<file path="src/rtl/vga_frame_monitor.sv">
// Rebuilds pixel coordinates from registered syncs, verifies raster timing, locks, and samples 16 cell centres per frame.
// Latency: one input register stage, cell readout one cycle; no backpressure, the pixel stream is never stalled.
module vga_frame_monitor #(
    parameter int H_TOTAL    = 800,
    parameter int V_TOTAL    = 526,
    parameter int CELL_X0    = 355,
    parameter int CELL_Y0    = 165,
    parameter int CELL_PITCH = 75
) (
    input  logic        VGA_CLK_IN,
    input  logic        rst_n,
    input  logic        i_hsync,
    input  logic        i_vsync,
    input  logic [7:0]  i_red,
    input  logic [7:0]  i_green,
    input  logic [7:0]  i_blue,
    input  logic [3:0]  i_cell_sel,
    output logic [23:0] o_cell_rgb,
    output logic        o_locked,
    output logic        o_timing_err,
    output logic        o_frame_done,
    output logic [9:0]  o_line_len,
    output logic [9:0]  o_frame_lines,
    output logic [7:0]  o_frame_count
);

    typedef enum logic [1:0] {
        SEARCH  = 2'd0,
        MEASURE = 2'd1,
        LOCKED  = 2'd2
    } state_t;

    localparam logic [9:0] H_LEN   = 10'(H_TOTAL);
    localparam logic [9:0] V_LEN   = 10'(V_TOTAL);
    localparam logic [9:0] SAT     = 10'd1023;
    localparam logic [9:0] SAT_M1  = 10'd1022;

    state_t      state, state_next;

    logic        hs_s1, vs_s1;
    logic [23:0] rgb_s1;
    logic        hs_prev;
    logic        vs_line;
    logic        seen_h;
    logic [9:0]  x_prev;
    logic [9:0]  x;
    logic [9:0]  y;

    logic        hrise, vrise;
    logic        x_loss, y_loss;
    logic [9:0]  line_len_new, frame_lines_new;
    logic        line_ok, frame_ok;
    logic        err, publish;

    logic        cap_hit;
    logic [3:0]  cap_idx;
    logic        cap_en;

    logic [23:0] shadow  [16];
    logic [23:0] visible [16];

    assign hrise = hs_s1 & ~hs_prev;
    assign vrise = hrise & vs_s1 & ~vs_line;

    // x is the coordinate of the sample currently held in the input stage
    assign x = hrise ? 10'd0 : ((x_prev == SAT) ? SAT : x_prev + 10'd1);

    // Loss of sync fires only on the transition into saturation, so it pulses once
    assign x_loss = !hrise && (x_prev == SAT_M1);
    assign y_loss = hrise && !vrise && (y == SAT_M1);

    assign line_len_new    = x_prev + 10'd1;
    assign frame_lines_new = y + 10'd1;
    assign line_ok         = seen_h && (line_len_new == H_LEN);
    assign frame_ok        = (frame_lines_new == V_LEN);

    assign o_locked = (state == LOCKED);

    always_comb begin
        cap_hit = 1'b0;
        cap_idx = 4'd0;
        for (int r = 0; r < 4; r++) begin
            for (int c = 0; c < 4; c++) begin
                if (x == 10'(CELL_X0 + c * CELL_PITCH) &&
                    y == 10'(CELL_Y0 + r * CELL_PITCH)) begin
                    cap_hit = 1'b1;
                    cap_idx = 4'(r * 4 + c);
                end
            end
        end
    end

    assign cap_en = cap_hit && (state == LOCKED);

    always_comb begin
        state_next = state;
        err        = 1'b0;
        publish    = 1'b0;
        if (x_loss || y_loss) begin
            state_next = SEARCH;
            err        = 1'b1;
        end else if (hrise) begin
            case (state)
                SEARCH: begin
                    if (vrise) begin
                        state_next = MEASURE;
                    end
                end
                MEASURE: begin
                    if (vrise) begin
                        if (line_ok && frame_ok) begin
                            state_next = LOCKED;
                        end else begin
                            err = 1'b1;
                        end
                    end
                end
                LOCKED: begin
                    if (!line_ok || (vrise && !frame_ok)) begin
                        err        = 1'b1;
                        state_next = MEASURE;
                    end else if (vrise) begin
                        publish = 1'b1;
                    end
                end
                default: begin
                    state_next = SEARCH;
                end
            endcase
        end
    end

    always_ff @(posedge VGA_CLK_IN or negedge rst_n) begin
        if (!rst_n) begin
            state <= SEARCH;
        end else begin
            state <= state_next;
        end
    end

    always_ff @(posedge VGA_CLK_IN or negedge rst_n) begin
        if (!rst_n) begin
            hs_s1         <= 1'b0;
            vs_s1         <= 1'b0;
            rgb_s1        <= 24'd0;
            hs_prev       <= 1'b0;
            vs_line       <= 1'b0;
            seen_h        <= 1'b0;
            x_prev        <= 10'd0;
            y             <= 10'd0;
            o_line_len    <= 10'd0;
            o_frame_lines <= 10'd0;
            o_timing_err  <= 1'b0;
            o_frame_done  <= 1'b0;
            o_frame_count <= 8'd0;
        end else begin
            hs_s1        <= i_hsync;
            vs_s1        <= i_vsync;
            rgb_s1       <= {i_red, i_green, i_blue};
            hs_prev      <= hs_s1;
            x_prev       <= x;
            o_timing_err <= err;
            o_frame_done <= publish;
            if (hrise) begin
                seen_h  <= 1'b1;
                vs_line <= vs_s1;
                // The first hrise after reset has no complete line behind it
                if (seen_h) begin
                    o_line_len <= line_len_new;
                end
                if (vrise) begin
                    o_frame_lines <= frame_lines_new;
                    y             <= 10'd0;
                end else if (y != SAT) begin
                    y <= y + 10'd1;
                end
            end
            if (publish) begin
                o_frame_count <= o_frame_count + 8'd1;
            end
        end
    end

    // Readout samples the visible bank before any same-edge publish lands
    always_ff @(posedge VGA_CLK_IN or negedge rst_n) begin
        if (!rst_n) begin
            for (int i = 0; i < 16; i++) begin
                shadow[i]  <= 24'd0;
                visible[i] <= 24'd0;
            end
            o_cell_rgb <= 24'd0;
        end else begin
            if (cap_en) begin
                shadow[cap_idx] <= rgb_s1;
            end
            if (publish) begin
                for (int i = 0; i < 16; i++) begin
                    visible[i] <= shadow[i];
                end
            end
            o_cell_rgb <= visible[i_cell_sel];
        end
    end

endmodule

</file>
<file path="config.mk">
export PLATFORM = ihp-sg13g2
export DESIGN_NAME = vga_frame_monitor
export DESIGN_NICKNAME = d
export VERILOG_FILES = /design/src/rtl/vga_frame_monitor.sv
export SDC_FILE = /design/constraint.sdc
export NUM_CORES = 1
export LEC_CHECK = 0
export BUFFER_PORTS_ARGS = -buffer_cell sg13g2_buf_2
export CAP_MARGIN = 10
export CORE_MARGIN = 20
export CORE_UTILIZATION = 40
export CTS_CLUSTER_SIZE = 6
export DETAILED_ROUTE_END_ITERATION = 7
export PLACE_DENSITY_LB_ADDON = 0.25
export SLEW_MARGIN = 40
export SYNTH_ARGS = -nofsm -noshare
export SYNTH_HDL_FRONTEND = slang
export SYNTH_SLANG_ARGS = --single-unit
</file>
<file path="constraint.sdc">
create_clock -name VGA_CLK_IN -period 1.7 [get_ports VGA_CLK_IN]
set_input_delay 0.17 -clock VGA_CLK_IN [delete_from_list [all_inputs] [get_ports VGA_CLK_IN]]
set_output_delay 0.17 -clock VGA_CLK_IN [all_outputs]
set_load 0.005 [all_outputs]
</file>
==> flow_metrics.py <==
metrics = {
    "cts": {
        "cts_tree": "done",
        "clkSinkCount": 873,
        "clock_path_buffers": 4,
        "cts.clk_slew.worst_paths_ns": 0.02,
        "cts_root_buffer": "sg13g2_buf_16",
        "clk_latency_ns": 0.41,
        "number_of_buffers_created_by_cts": 195,
        "htreeDepth": 5,
    },
    "setup_path": {
        "cp_common_cell": "sg13g2_buf_8",
        "worst_path_arrival_time_ns": 1.93,
        "crit_path_end_kind": "flip-flop",
        "crit_chain": "and4_1 > and3_1 > xnor2_1 > buf_4 > buf_1 > nor4_2 > buf_8 > buf_8 > mux2_1",
        "timing.reg2reg.worst_path_depth": 9,
        "critPathRequiredTime_ns": 1.99,
        "timing_worst_setup_path_type": "reg -> reg",
        "worstPathMaxFanout": 7,
        "worst_path_largest_cell_delay_ns": 0.22,
        "worst_path_max_delay_cell": "sg13g2_dfrbpq_2",
        "cp-start-kind": "flip-flop",
    },
    "detailed_routing": {
        "dr.pass1.iters": 5,
        "drc_errors": 0,
        "routed_wirelength_mm": 120,
        "drt_first_iter_violations": 801,
        "ant_nets": 0,
        "vias_per_cell": 6.92,
        "wire_per_inst_um": 41.4,
        "num_vias": 20100,
    },
    "floorplanning": {
        "die_width_um": 450,
        "die-area_mm2": 0.202,
        "floorplan.core_area_mm2": 0.166,
        "boundaryPins": 87,
        "die_boundary_height_um": 450,
        "floorplan.initialDensity_pct": 40.6,
        "placementRows": 107,
        "tap_cells": 0,
    },
    "status": {
        "violations": "max-fanout violations",
        "outcome": "complete, but fails checks",
    },
    "logic_synthesis": {
        "synth_seq_cells": 873,
        "synthesis.area_per_instance_um2": 29.5,
        "synth_seq_area_share_pct": 63.6,
        "synthesized_instance_count": 2275,
        "postSynthNetCount": 2307,
        "synth-warning-count": 1,
        "ys_types": 34,
        "post_synth_instance_area_mm2": 0.0672,
    },
    "timing": {
        "layout_min_cycle_time_ns": 1.65,
        "clock_skew_ns": 0.00899,
        "fin_crit_sh_pct": 96.9,
        "max_slew_headroom_at_the_worst_pin_pct": 88.2,
        "hold_viol_final": 0,
        "setup_viol_count_final": 0,
        "worst-slew-pin-transition_ns": 0.296,
        "timing.final.max_slew_violations": 0,
        "drv_fanout": 1,
        "clock.fmax_ghz": 0.607,
    },
    "global_routing": {
        "gr-usage-all-layers_pct": 7.63,
        "antenna_found_initial": 0,
        "grt_pass1_wl_mm": 180,
        "globalRoute.totalOverflow": 0,
        "grt_pass1_vias": 22800,
        "grt_max_degree": 17,
    },
    "final_layout": {
        "fillerInstances": 8414,
        "layout-drive-gt1-share_pct": 18.5,
        "diodes_inserted": 0,
        "finalNetCount": 2926,
        "multi_input_area_mm2": 0.0213,
        "ff_latch_area_mm2": 0.0428,
        "post_layout_nonfiller_instances": 2907,
        "syn_to_layout_area_delta_pct": 20.5,
    },
    "power_and_ir_drop": {
        "portion_of_total_power_attributed_to_combinational_logic_pct": 2.7,
        "totalPowerFinal_w": 0.0547,
        "total_leakage_power_nw": 6050,
        "power.switching_fraction_pct": 14.8,
        "clkPwrFrac_pct": 45.9,
        "power-per-cell-area_mw_per_mm2": 676,
        "irDropWorstVdd_v": 0.0102,
        "netSwitchingPower_w": 0.00813,
        "power_frac_seq_pct": 51.4,
        "internal_power_w": 0.0466,
    },
    "run": {
        "maxCapViolations": 0,
    },
    "placed_design": {
        "placement.io_buffers": 86,
        "place.detailed.hpwl_mm": 85.1,
        "dp.cells": 2621,
        "gp_congestion": 0.476,
    },
    "hold_path": {
        "worstHoldPathType": "in -> async",
    },
}
-- path summary, 6_finish.rpt --
path                                from             end  slack, ns
max in group asynchronous          rst_n   o_cell_rgb[7]       0.95
max reg2reg                    x_prev[1]      shadow[81]       0.05
min in group VGA_CLK_IN    i_cell_sel[1]  o_cell_rgb[10]       0.21
min reg2reg                        hs_s1         hs_prev       0.22
min                                rst_n     shadow[238]       0.09
max                            x_prev[1]      shadow[81]       0.05
-- registers in the layout, summed over array words and instances, names as in the netlist --
register,cells
hs_prev,1
hs_s1,1
o_cell_rgb,24
o_frame_count,8
o_frame_done,1
o_frame_lines,10
o_line_len,10
o_timing_err,1
rgb_s1,24
seen_h,1
shadow,384
state,2
visible,384
vs_line,1
vs_s1,1
x_prev,10
y,10
-- cell usage in the layout, fill, tap and decap left out, types with 3 or more instances in the layout --
master	instances
sg13g2_nand2_1	44
sg13g2_nand4_1	14
sg13g2_buf_8	90
sg13g2_nor2_1	25
sg13g2_xor2_1	6
sg13g2_buf_1	329
sg13g2_buf_16	217
sg13g2_dfrbpq_1	862
sg13g2_nor2_2	6
sg13g2_buf_2	155
sg13g2_nor2b_1	5
sg13g2_or2_1	5
sg13g2_a21o_1	3
sg13g2_o21ai_1	41
sg13g2_inv_1	13
sg13g2_nor4_2	8
sg13g2_nor4_1	6
sg13g2_nor3_1	11
sg13g2_buf_4	43
sg13g2_a22oi_1	3
sg13g2_xnor2_1	17
sg13g2_mux4_1	120
sg13g2_and2_1	7
sg13g2_nand3_1	22
sg13g2_and4_1	8
sg13g2_dfrbpq_2	11
sg13g2_a21oi_1	8
sg13g2_dlygate4sd3_1	27
sg13g2_mux2_1	775
sg13g2_nand2b_1	10
-- power by group through the flow --
| stage | clock (W) | sequential (W) | combinational [W] |
|---|---|---|---|
| final | 0.0251 | 0.0281 | 0.00148 |
| after global routing | 0.0261 | 0.0281 | 0.00159 |
| after CTS | 0.0252 | 0.0281 | 0.00144 |
| after detailed placement | 0 | 0.0283 | 0.00137 |
| after global placement | 0 | 0.0283 | 0.00136 |
| after floorplan | 0 | 0.0283 | 0.000818 |
-- layer usage --
layer   GRT usage, %  wire [um]
Metal5             0         39
Metal4        0.0226       1020
Metal2          17.5      61900
Metal3          13.3      57300
-- final cells by class --
class / count / share of cell area [%]
repair buffers: 651 / 9.04
inverters: 13 / 0.0874
clock buffers: 210 / 11.7
flip-flops and latches: 873 / 52.8
multi-input cells: 1160 / 26.3
-- through the flow --
step	util, %	setup slack [ns]	TNS, ns	area (um^2)	hold WS (ns)
2_1_floorplan	-	0.0594	0	67200	0.201
3_3_place_gp	42.4	-0.138	-10.86	70200	0.209
3_5_place_dp	42.4	-0.345	-18.55	70200	0.211
4_1_cts	48.5	0.0136	0	80300	0.00761
5_1_grt	48.9	-0.0332	-0.673	81000	0.0408
6_report	48.9	0.0526	0	81000	0.0916
-- timing repair --
| action | in CTS | in global routing |
|---|---|---|
| endpoints found under the hold margin | 26 | 1 |
| pin swaps | 8 | 26 |
| gates cloned | 0 | 0 |
| setup buffers | 8 | 42 |
| hold buffers | 26 | 1 |
| endpoints found under the setup margin | 236 | 460 |
| resized for setup | 31 | 44 |
-- kinds of logic (layout without fill, tap and decap cells) --
| group | Yosys count | after routing | share of synthesized area [%] |
|---|---|---|---|
| muxes | 895 | 895 | 27.7 |
| AOI/OAI and AO/OA | 57 | 57 | 0.802 |
| buffers and inverters | 242 | 874 | 4.80 |
| DFF | 873 | 873 | 63.6 |
| and+or+nand+nor | 185 | 185 | 2.52 |
| xor gates and xnor gates | 23 | 23 | 0.497 |
-- synthesized netlist by cell type (all sizes together) --
master | n | area (um^2)
inv | 13 | 70.8
mux2 | 775 | 14100
nand2 | 45 | 327
xnor2 | 17 | 247
or2 | 5 | 45.4
o21ai | 41 | 372
or4 | 2 | 29.0
a221oi | 1 | 14.5
nand4 | 14 | 152
dfrbpq | 873 | 42800
a21oi | 9 | 81.6
a21o | 3 | 38.1
nand3b | 1 | 12.7
xor2 | 6 | 87.1
nand2b | 11 | 99.8
nor4 | 14 | 174
nor3 | 13 | 125
or3 | 2 | 25.4
and2 | 8 | 72.6
and3 | 2 | 25.4
nor2b | 7 | 63.5
buf | 229 | 3150
nor2 | 31 | 229
and4 | 8 | 116
mux4 | 120 | 4570
nand3 | 22 | 200
a22oi | 3 | 32.5
-- critical path, delay by kind of cell (launching register included) --
| kind | cells | cell delay, ns |
|---|---|---|
| flip-flops | 1 | 0.22 |
| AND/OR/NAND/NOR | 3 | 0.53 |
| buffers and inverters | 4 | 0.47 |
| multiplexers | 1 | 0.17 |
| XOR/XNOR | 1 | 0.14 |
No activity file was read; power rests on OpenSTA's default activity.
